**config.mk**
```make
export PLATFORM = asap7
export DESIGN_NAME = treino_ctrl
export DESIGN_NICKNAME = d
export VERILOG_FILES = /design/src/rtl/treino_pkg.sv /design/src/rtl/comparador_amostras.sv /design/src/rtl/treino_ctrl.sv
export SDC_FILE = /design/constraint.sdc
export NUM_CORES = 1
export LEC_CHECK = 0
export ABC_AREA = 1
export BUFFER_PORTS_ARGS = -buffer_cell BUFx2_ASAP7_75t_R
export CAP_MARGIN = 20
export CORE_ASPECT_RATIO = 0.5
export CORE_MARGIN = 1
export CORE_UTILIZATION = 54
export CORNER = TC
export DETAILED_ROUTE_END_ITERATION = 16
export PLACE_DENSITY_LB_ADDON = 0.05
export SYNTH_ARGS = -nofsm -noshare
export SYNTH_HDL_FRONTEND = slang
export SYNTH_SLANG_ARGS = --single-unit
```
**constraint.sdc**
```tcl
# times in ps, capacitances in fF
create_clock -name clk -period 440 [get_ports clk]
set_input_delay 66 -clock clk [delete_from_list [all_inputs] [get_ports clk]]
set_output_delay 66 -clock clk [all_outputs]
set_load 1 [all_outputs]
```
**src/rtl/treino_pkg.sv**
```systemverilog
// rtl/treino_pkg.sv - shared types, FP16 constants and helpers for the training sequencer
//
// Purpose : state encoding of the training FSM and the FP16 equality rule
//           used when checking datapath outputs against desired outputs.
// Contents: estado_t, FP16_ZERO, FP16_NZERO, FP16_UM, fp16_igual().
package treino_pkg;

    typedef enum logic [2:0] {
        IDLE  = 3'd0,
        RUN   = 3'd1,
        WAIT  = 3'd2,
        CHECK = 3'd3,
        FIM   = 3'd4
    } estado_t;

    localparam logic [15:0] FP16_ZERO  = 16'h0000;
    localparam logic [15:0] FP16_NZERO = 16'h8000;
    localparam logic [15:0] FP16_UM    = 16'h3C00;

    // Bit-equal words match; +0 and -0 also match each other.
    function automatic logic fp16_igual(input logic [15:0] a, input logic [15:0] b);
        return (a == b) || ((a == FP16_ZERO || a == FP16_NZERO) &&
                            (b == FP16_ZERO || b == FP16_NZERO));
    endfunction

endpackage

```
**src/rtl/comparador_amostras.sv**
```systemverilog
// rtl/comparador_amostras.sv - combinational mismatch counter over one epoch of samples
//
// Purpose : compares each captured datapath output with its desired output
//           using the FP16 equality rule and returns how many differ.
// Ports   : resultado_i  N_AMOSTRAS x TAM captured outputs
//           desejado_i   N_AMOSTRAS x TAM desired outputs
//           n_erros_o    number of mismatching samples
module comparador_amostras
    import treino_pkg::*;
#(
    parameter  int TAM        = 16,
    parameter  int N_AMOSTRAS = 4,
    localparam int RW         = $clog2(N_AMOSTRAS + 1)
) (
    input  logic [N_AMOSTRAS*TAM-1:0] resultado_i,
    input  logic [N_AMOSTRAS*TAM-1:0] desejado_i,
    output logic [RW-1:0]             n_erros_o
);

    always_comb begin
        n_erros_o = '0;
        for (int i = 0; i < N_AMOSTRAS; i++) begin
            if (!fp16_igual(resultado_i[i*TAM +: TAM], desejado_i[i*TAM +: TAM])) begin
                n_erros_o = n_erros_o + RW'(1);
            end
        end
    end

endmodule

```
**src/rtl/treino_ctrl.sv**
```systemverilog
// rtl/treino_ctrl.sv - perceptron training sequencer driving the epoch datapath
//
// Purpose : loads initial weights, launches one epoch at a time, checks the
//           outputs against the desired outputs and stops on convergence or
//           after MAX_EPOCAS epochs. Optional WAIT watchdog under the macro
//           TREINO_TIMEOUT_EN.
// Ports   : clk, reset (async, active-high)
//           start, w0_init..w2_init, d               harness side inputs
//           epoca_start / epoca_done, epoca_result,
//           epoca_w0..epoca_w2, w0..w2                datapath handshake and weights
//           busy, done, convergiu, epocas, erros, timeout   status (all registered)
module treino_ctrl
    import treino_pkg::*;
#(
    parameter  int TAM            = 16,
    parameter  int N_AMOSTRAS     = 4,
    parameter  int MAX_EPOCAS     = 32,
    parameter  int TIMEOUT_CICLOS = 64,
    localparam int EW             = $clog2(MAX_EPOCAS + 1),
    localparam int RW             = $clog2(N_AMOSTRAS + 1)
) (
    input  logic                      clk,
    input  logic                      reset,
    input  logic                      start,
    input  logic [TAM-1:0]            w0_init,
    input  logic [TAM-1:0]            w1_init,
    input  logic [TAM-1:0]            w2_init,
    input  logic [N_AMOSTRAS*TAM-1:0] d,
    output logic                      epoca_start,
    input  logic                      epoca_done,
    input  logic [N_AMOSTRAS*TAM-1:0] epoca_result,
    input  logic [TAM-1:0]            epoca_w0,
    input  logic [TAM-1:0]            epoca_w1,
    input  logic [TAM-1:0]            epoca_w2,
    output logic [TAM-1:0]            w0,
    output logic [TAM-1:0]            w1,
    output logic [TAM-1:0]            w2,
    output logic                      busy,
    output logic                      done,
    output logic                      convergiu,
    output logic [EW-1:0]             epocas,
    output logic [RW-1:0]             erros,
    output logic                      timeout
);

    estado_t state_q, state_d;

    logic epoca_start_q, epoca_start_d;
    logic busy_q, busy_d;
    logic done_q, done_d;

    logic [TAM-1:0]            w0_q, w1_q, w2_q;
    logic [N_AMOSTRAS*TAM-1:0] resultado_q;
    logic [EW-1:0]             epocas_q;
    logic [RW-1:0]             erros_q;
    logic                      convergiu_q;
    logic [RW-1:0]             n_erros;
    logic                      wd_expirou;

    comparador_amostras #(
        .TAM        (TAM),
        .N_AMOSTRAS (N_AMOSTRAS)
    ) u_comparador (
        .resultado_i (resultado_q),
        .desejado_i  (d),
        .n_erros_o   (n_erros)
    );

`ifdef TREINO_TIMEOUT_EN
    localparam int CW = $clog2(TIMEOUT_CICLOS + 1);
    logic [CW-1:0] wd_cnt_q;
    logic          timeout_q;

    // Counter restarts while in RUN, so it reads 0 in the first WAIT cycle.
    assign wd_expirou = (state_q == WAIT) && !epoca_done &&
                        (wd_cnt_q == CW'(TIMEOUT_CICLOS - 1));

    always_ff @(posedge clk or posedge reset) begin
        if (reset) begin
            wd_cnt_q  <= '0;
            timeout_q <= 1'b0;
        end else begin
            if (state_q == WAIT) begin
                wd_cnt_q <= wd_cnt_q + CW'(1);
            end else begin
                wd_cnt_q <= '0;
            end
            if (state_q == IDLE && start) begin
                timeout_q <= 1'b0;
            end else if (wd_expirou) begin
                timeout_q <= 1'b1;
            end
        end
    end

    assign timeout = timeout_q;
`else
    logic unused_cfg;
    assign unused_cfg = (TIMEOUT_CICLOS > 0);
    assign wd_expirou = 1'b0;
    assign timeout    = 1'b0;
`endif

    // State register plus registered Moore outputs.
    always_ff @(posedge clk or posedge reset) begin
        if (reset) begin
            state_q       <= IDLE;
            epoca_start_q <= 1'b0;
            busy_q        <= 1'b0;
            done_q        <= 1'b0;
        end else begin
            state_q       <= state_d;
            epoca_start_q <= epoca_start_d;
            busy_q        <= busy_d;
            done_q        <= done_d;
        end
    end

    always_comb begin
        state_d = state_q;
        case (state_q)
            IDLE:  if (start) state_d = RUN;
            RUN:   state_d = WAIT;
            WAIT: begin
                if (epoca_done) begin
                    state_d = CHECK;
                end else if (wd_expirou) begin
                    state_d = FIM;
                end
            end
            CHECK: begin
                if (n_erros == '0 || epocas_q == EW'(MAX_EPOCAS)) begin
                    state_d = FIM;
                end else begin
                    state_d = RUN;
                end
            end
            FIM:     state_d = IDLE;
            default: state_d = IDLE;
        endcase
    end

    // Outputs are decoded from the next state so they line up with it once registered.
    always_comb begin
        epoca_start_d = (state_d == RUN);
        busy_d        = (state_d != IDLE);
        done_d        = (state_d == FIM);
    end

    always_ff @(posedge clk or posedge reset) begin
        if (reset) begin
            w0_q        <= '0;
            w1_q        <= '0;
            w2_q        <= '0;
            resultado_q <= '0;
            epocas_q    <= '0;
            erros_q     <= '0;
            convergiu_q <= 1'b0;
        end else begin
            case (state_q)
                IDLE: begin
                    if (start) begin
                        w0_q        <= w0_init;
                        w1_q        <= w1_init;
                        w2_q        <= w2_init;
                        epocas_q    <= '0;
                        erros_q     <= '0;
                        convergiu_q <= 1'b0;
                    end
                end
                WAIT: begin
                    if (epoca_done) begin
                        w0_q        <= epoca_w0;
                        w1_q        <= epoca_w1;
                        w2_q        <= epoca_w2;
                        resultado_q <= epoca_result;
                        epocas_q    <= epocas_q + EW'(1);
                    end
                end
                CHECK: begin
                    erros_q     <= n_erros;
                    convergiu_q <= (n_erros == '0);
                end
                default: ;
            endcase
        end
    end

    assign epoca_start = epoca_start_q;
    assign busy        = busy_q;
    assign done        = done_q;
    assign w0          = w0_q;
    assign w1          = w1_q;
    assign w2          = w2_q;
    assign epocas      = epocas_q;
    assign erros       = erros_q;
    assign convergiu   = convergiu_q;

endmodule

```
**asap7_excerpts/config.mk**
```make
# Excerpt of asap7/config.mk
# The design's config.mk overrides what is set with ?=.
export DONT_USE_CELLS          = *x1p*_ASAP7* *xp*_ASAP7*
export DONT_USE_CELLS          += SDF* ICG*
export IO_PLACER_H             ?= M4
export IO_PLACER_V             ?= M5
export MIN_ROUTING_LAYER       ?= M2
export MIN_CLK_ROUTING_LAYER   ?= M4
export MAX_ROUTING_LAYER       ?= M7
```
**asap7_excerpts/tech.lef**
```lef
# Excerpt of asap7/lef/asap7_tech_1x_201209.lef
LAYER M1
  TYPE ROUTING ;
  DIRECTION VERTICAL ;
  PITCH 0.036 ;
  WIDTH 0.018 ;
END M1
LAYER M2
  TYPE ROUTING ;
  DIRECTION HORIZONTAL ;
  WIDTH 0.018 ;
  PITCH 0.045 0.036 ;
END M2
LAYER M3
  TYPE ROUTING ;
  DIRECTION VERTICAL ;
  PITCH 0.036 ;
  WIDTH 0.018 ;
END M3
LAYER M4
  TYPE ROUTING ;
  DIRECTION HORIZONTAL ;
  PITCH 0.048 ;
  WIDTH 0.024 ;
END M4
LAYER M5
  TYPE ROUTING ;
  DIRECTION VERTICAL ;
  PITCH 0.048 ;
  WIDTH 0.024 ;
END M5
LAYER M6
  TYPE ROUTING ;
  DIRECTION HORIZONTAL ;
  PITCH 0.064 ;
  WIDTH 0.032 ;
END M6
LAYER M7
  TYPE ROUTING ;
  DIRECTION VERTICAL ;
  PITCH 0.064 ;
  WIDTH 0.032 ;
  TYPE ROUTING ;
  DIRECTION VERTICAL ;
END M7
# Excerpt of asap7/lef/asap7sc7p5t_28_R_1x_220121a.lef
SITE asap7sc7p5t
  CLASS CORE ;
  SIZE 0.054 BY 0.270 ;
END asap7sc7p5t
```
**asap7_excerpts/setRC.tcl**
```tcl
# Excerpt of asap7/setRC.tcl
# kohm/um and fF/um, for estimates until the routed wires are extracted.
set_layer_rc -layer M2 -resistance 4.62311E-02 -capacitance 1.84542E-01
set_layer_rc -layer M3 -resistance 3.63251E-02 -capacitance 1.53955E-01
set_layer_rc -layer M4 -resistance 2.03083E-02 -capacitance 1.89434E-01
set_layer_rc -layer M5 -resistance 1.93005E-02 -capacitance 1.71593E-01
set_layer_rc -layer M6 -resistance 1.18619E-02 -capacitance 1.76146E-01
set_layer_rc -layer M7 -resistance 1.25311E-02 -capacitance 1.47030E-01
set_wire_rc -signal -resistance 3.23151E-02 -capacitance 1.73323E-01
set_wire_rc -clock -resistance 5.13971E-02 -capacitance 1.44549E-01
```
**asap7_excerpts/cells.lib**
```liberty
/* An excerpt, not the whole library; the values are those that the flow read. It holds, for a
   selection of cell families, the type with the most instances after synthesis. Some cells of the
   worst setup path after layout are included. Delay tables are given for some arcs of that path.
   All files have the units and conditions of the first. Other cells, attributes and tables are
   omitted. */
/* asap7/lib/NLDM/asap7sc7p5t_AO_RVT_TT_nldm_211120.lib.gz */
library (asap7sc7p5t_AO_RVT_TT_nldm_211120) {
  delay_model : table_lookup;
  capacitive_load_unit (1,ff);
  leakage_power_unit : "1pW";
  time_unit : "1ps";
  voltage_unit : "1V";
  input_threshold_pct_fall : 50;
  input_threshold_pct_rise : 50;
  nom_temperature : 25;
  nom_voltage : 0.7;
  output_threshold_pct_fall : 50;
  output_threshold_pct_rise : 50;
  slew_lower_threshold_pct_fall : 10;
  slew_lower_threshold_pct_rise : 10;
  slew_upper_threshold_pct_fall : 90;
  slew_upper_threshold_pct_rise : 90;
  operating_conditions (PVT_0P7V_25C) {
    process : 1;
    temperature : 25;
    voltage : 0.7;
  }
  cell (AO21x1_ASAP7_75t_R) {
    area : 0.08748;
    leakage_power () {
      value : 121.333;
    }
    pin (Y) {
      direction : output;
      function : "(A1 * A2) + (B)";
      max_capacitance : 46.08;
    }
    pin (A1) {
      direction : input;
      capacitance : 0.556025;
    }
    pin (A2) {
      direction : input;
      capacitance : 0.57002;
    }
    pin (B) {
      direction : input;
      capacitance : 0.570737;
    }
  }
}
/* asap7/lib/NLDM/asap7sc7p5t_INVBUF_RVT_TT_nldm_220122.lib.gz */
library (asap7sc7p5t_INVBUF_RVT_TT_nldm_211120) {
  lu_table_template (delay_template_7x7_x1) {
    variable_1 : input_net_transition;
    variable_2 : total_output_net_capacitance;
  }
  cell (BUFx6f_ASAP7_75t_R) {
    area : 0.1458;
    pin (Y) {
      direction : output;
      function : "A";
      max_capacitance : 184.32;
      timing () {
        related_pin : "A";
        timing_sense : positive_unate;
        timing_type : combinational;
        cell_rise (delay_template_7x7_x1) {
          index_1 ("5, 10, 20, 40, 80, 160, 320");
          index_2 ("2.88, 5.76, 11.52, 23.04, 46.08, 92.16, 184.32");
          values ( \
            "14.6889, 17.1104, 21.3629, 29.3102, 44.8283, 75.684, 137.297", \
            "16.4199, 18.8364, 23.095, 31.0416, 46.5694, 77.4367, 139.047", \
            "19.7255, 22.1322, 26.3731, 34.3126, 49.7557, 80.5637, 142.182", \
            "24.7103, 27.1907, 31.4782, 39.4574, 54.9336, 85.8037, 147.427", \
            "31.5073, 34.1041, 38.4662, 46.4557, 61.9693, 92.7839, 154.335", \
            "40.4254, 43.3018, 47.886, 55.9021, 71.342, 102.21, 164.215", \
            "51.7087, 55.0676, 60.1395, 68.4044, 83.7605, 114.497, 176.085" \
          );
        }
      }
    }
    pin (A) {
      direction : input;
      capacitance : 1.20287;
    }
  }
  cell (INVx1_ASAP7_75t_R) {
    area : 0.04374;
    leakage_power () {
      value : 51.1588;
    }
    pin (Y) {
      direction : output;
      function : "!A";
      max_capacitance : 46.08;
      timing () {
        related_pin : "A";
        timing_sense : negative_unate;
        timing_type : combinational;
        cell_rise (delay_template_7x7_x1) {
          index_1 ("5, 10, 20, 40, 80, 160, 320");
          index_2 ("0.72, 1.44, 2.88, 5.76, 11.52, 23.04, 46.08");
          values ( \
            "6.90715, 9.84125, 15.5755, 26.9756, 49.6911, 95.0852, 185.841", \
            "8.69936, 11.6159, 17.3129, 28.738, 51.4415, 96.774, 187.526", \
            "11.5932, 15.2686, 21.1646, 32.4575, 55.0418, 100.506, 191.151", \
            "15.6899, 20.6986, 28.2361, 39.9619, 62.513, 107.798, 198.791", \
            "21.0838, 28.1233, 38.7407, 54.3196, 77.9532, 123.03, 213.516", \
            "28.5652, 38.3047, 53.061, 74.7708, 106.1, 154.007, 243.749", \
            "38.8422, 52.0426, 72.259, 102.852, 146.785, 210.057, 305.864" \
          );
        }
      }
    }
    pin (A) {
      direction : input;
      capacitance : 0.619928;
    }
  }
}
/* asap7/lib/NLDM/asap7sc7p5t_SIMPLE_RVT_TT_nldm_211120.lib.gz */
library (asap7sc7p5t_SIMPLE_RVT_TT_nldm_211120) {
  cell (NAND2x1_ASAP7_75t_R) {
    area : 0.08748;
    leakage_power () {
      value : 91.2355;
    }
    pin (Y) {
      direction : output;
      function : "(!A) + (!B)";
      max_capacitance : 46.08;
    }
    pin (A) {
      direction : input;
      capacitance : 0.990183;
    }
    pin (B) {
      direction : input;
      capacitance : 0.990331;
    }
  }
  cell (NOR2x1_ASAP7_75t_R) {
    area : 0.08748;
    leakage_power () {
      value : 82.0628;
    }
    pin (Y) {
      direction : output;
      function : "(!A * !B)";
      max_capacitance : 46.08;
    }
    pin (A) {
      direction : input;
      capacitance : 1.00136;
    }
    pin (B) {
      direction : input;
      capacitance : 1.01718;
    }
  }
}
```
Use of the excerpt's cells after synthesis --
Instances and area:
- AO21x1 | count 164, area 14.347 sq um
- NAND2x1 | count 147, area 12.860 sq um
- NOR2x1 | count 146, area 12.772 sq um
- INVx1 | count 145, area 6.342 sq um
- other types (21) | count 424, area 80.030 sq um
- all cells | count 1026, area 126.350 sq um

Cell delays on the worst setup path of the routed design --
Loads are pin plus wire capacitance. Wire resistance can move a delay away from a plain table lookup.
Start of the path: path kind register -> register, clock arrival at the launching flip-flop 77.2 ps
Arcs:
- DFFASRHQNx1 | pins CLK -> QN, edge in and out rise -> rise, input wire delay 0.0 ps, input transition 12.6 ps, fanout 3, output load 3.17 fF, cell delay 68.9 ps
- AND2x2 | pins A -> Y, edge in and out rise -> rise, input wire delay 0.2 ps, input transition 42.4 ps, fanout 2, output load 1.40 fF, cell delay 27.2 ps
- AND3x2 | pins A -> Y, edge in and out rise -> rise, input wire delay 0.1 ps, input transition 12.2 ps, fanout 6, output load 6.17 fF, cell delay 40.9 ps
- NOR2x2 | pins B -> Y, edge in and out rise -> fall, input wire delay 0.4 ps, input transition 35.9 ps, fanout 17, output load 13.17 fF, cell delay 35.6 ps
- INVx1 | pins A -> Y, edge in and out fall -> rise, input wire delay 2.7 ps, input transition 55.8 ps, fanout 20, output load 15.54 fF, cell delay 81.6 ps
- BUFx6f | pins A -> Y, edge in and out rise -> rise, input wire delay 5.1 ps, input transition 150.9 ps, fanout 32, output load 22.99 fF, cell delay 49.0 ps
- AO21x1 | pins A1 -> Y, edge in and out rise -> rise, input wire delay 12.1 ps, input transition 57.8 ps, fanout 1, output load 0.86 fF, cell delay 25.8 ps
At the end point: data arrival time 426.9 ps, data required time 496.4 ps, slack 69.4 ps

==> impl_metrics.yaml <==
outcome:
  status: "complete, no violations"
grt:
  grt_pass1_wl_um: 4590
  grt_pass1_vias: 9705
  grt_max_degree: 86
  grt-ovfl-total: 0
  gr-usage-all-layers: 0.119
clock_tree:
  cts_tree: "built"
  ctsResizeCount: 0
  clk_latency_ps: 79
  postCtsHoldBufs: 0
  cts_buffer_depth: 2
  cts-root-buf: "BUFx8"
  postCtsSetupBuffers: 0
  cts_sinks: 127
  h-tree-depth: 4
  clk_pin_slew_worst_paths_ps: 13
  cts_buffers: 17
worst_hold_path:
  hold_path.class: "in2reg"
place:
  dp.cells: 1489
  hpwl_um: 2350
  gp_congestion: 0.568
  placedInstanceArea_um2: 153
  port_buffers: 288
routing:
  wl_m3_um: 1280
  viasPerCell: 6.47
  drc_errors: 0
  wl_m4_um: 389
  wl_per_cell_um: 1.92
  drtPass1Iterations: 3
  drt-total-wl_um: 2920
  postRouteAntennaNets: 0
  vias: 9841
  drt_iter0_markers: 206
  wl_m2_um: 1020
finish:
  syn_to_final_growth_pct: 27.0
  nFillCells: 1304
  final_cells: 1521
  design_area_um2: 161
  antenna_cells: 0
  nNetsFinal: 1658
  final_util: 0.706
  final_cell_mix: "BUFx2 (290), AO21x1 (164), NAND2x1 (147)"
  final_common_cell: "BUFx2"
  drive_above_1_share: 0.356
worst_setup_path:
  cp_max_fo: 32
  worst_ep_required_time_ps: 496
  crit_arrival_ps: 427
  worstSetupPathType: "reg2reg"
  endpoint_kind: "flip-flop"
  r2r_setup_slack_ps: 69
  cp-start-kind: "flip-flop"
floorplan:
  die_height_um: 12.8
  die_width_um: 23.6
  fp.coreArea_um2: 227
  die_area_um2: 303
  num_rows: 39
  start_util: 0.556
  boundaryPins: 290
timing:
  setup_viol: 0
  hold_violations: 0
  rsz0062_at_grt: "false"
  worstMarginPinSlew_ps: 252
  final_max_slew_viol_count: 0
  fmax_mhz: 2700
  fin_setup_tns_ps: 0
  min_period_ps: 371
  min_period_over_period: 0.842
  max_slew_margin: 0.211
  finClkSkew_ps: 7.10
logic_synthesis:
  syn_inst: 1026
  ys_types: 25
  synth_area_per_cell_um2: 0.123
  seq_area_frac_synth: 0.381
  yosysWarnings: 1
  synth_area_um2: 126
  synth_seq_cells: 127
power:
  p_per_area_nw_per_um2: 14400
  p_leak_uw: 0.113
  vdd_drop_max_uv: 8310
job:
  drv_cap: 0
sequential cells by signal, summed over array words and instances (netlist names):
signal,flops
busy,1
convergiu,1
done,1
epoca_start,1
epocas,6
erros,3
resultado_q,64
state_q,2
w0,16
w1,16
w2,16
final timing paths:
| path | from | end | cells after the start |
|---|---|---|---|
| setup reg to reg | state_q[1] | w0[9] | 6 |
| setup / recovery | state_q[1] | w0[9] | 6 |
| hold reg to reg | erros[2] | erros[2] | 2 |
| min in group asynchronous | reset | w0[7] | 2 |
| max in group asynchronous | reset | w1[4] | 3 |
| hold / removal | epoca_result[41] | resultado_q[41] | 2 |
stage by stage:
step                setup WS, ps  total power [µW]  hold slack, ps
finish                      69.4              2320            8.47
floorplan                   32.3              1640            67.2
detailed placement          57.4              1840            69.4
global route                59.0              2410            3.73
CTS                         67.8              2320            2.97
global placement            67.9              1820            69.8
worst max-delay path, cell delays in order (launching register included):
cell and delay [ps]:
DFFASRHQNx1 69, AND2x2 27, AND3x2 41, NOR2x2 36
INVx1 82, BUFx6f 49, AO21x1 26
synth_stat cells:
cell / count / share of area
NOR2x1: 146 / 0.10
NAND2x2: 1 / 0.0012
OR4x1: 1 / 0.00081
OAI21x1: 14 / 0.013
AND3x1: 30 / 0.021
AND3x2: 1 / 0.00081
OR2x2: 1 / 0.00069
AND2x4: 1 / 0.0012
NAND3x1: 8 / 0.010
NOR3x1: 2 / 0.0025
NAND2x1: 147 / 0.10
INVx1: 145 / 0.050
OR3x1: 5 / 0.0035
XOR2x1: 1 / 0.0014
OR3x2: 1 / 0.00081
AND4x1: 10 / 0.0081
DFFASRHQNx1: 127 / 0.38
AOI21x1: 3 / 0.0028
BUFx2: 36 / 0.021
AND2x2: 112 / 0.078
NOR2x2: 4 / 0.0046
TIEHIx1: 1 / 0.00035
AO21x1: 164 / 0.11
XOR2x2: 64 / 0.081
TIELOx1: 1 / 0.00035
logic make-up (layout without fill, tap and decap cells):
| family | after synthesis | after routing | share of synthesized area |
|---|---|---|---|
| simple gates | 470 | 470 | 0.335 |
| compound gates | 181 | 181 | 0.129 |
| buf+inv | 181 | 472 | 0.0710 |
| flops | 127 | 127 | 0.381 |
| xor+xnor | 65 | 65 | 0.0826 |
| other cells | 2 | 128 | 0.000692 |
power by group:
group / internal [µW] / switching (µW)
Clock: 314 / 163
Combinational: 589 / 568
Sequential: 551 / 132
Total: 1460 / 863
layout make-up:
type                            count  area, µm²  share of cell area
Multi-Input combinational cell    716       69.2               0.431
Clock buffer                       25       6.53              0.0407
Timing Repair Buffer              295       21.8               0.136
Tap cell                           78       2.27              0.0142
Inverter                          145       6.37              0.0397
Sequential cell                   127       48.1               0.300
Clock inverter                      7      0.598             0.00372
Tie cell                          128       5.60              0.0349
per-layer routing:
| layer | track usage | share of wire |
|---|---|---|
| M2 | 0.254 | 0.35 |
| M3 | 0.217 | 0.44 |
| M4 | 0.0624 | 0.13 |
| M5 | 0.0608 | 0.082 |
| M6 | 0 | 0 |
| M7 | 0 | 0 |
Power figures use the tool's default switching activity.
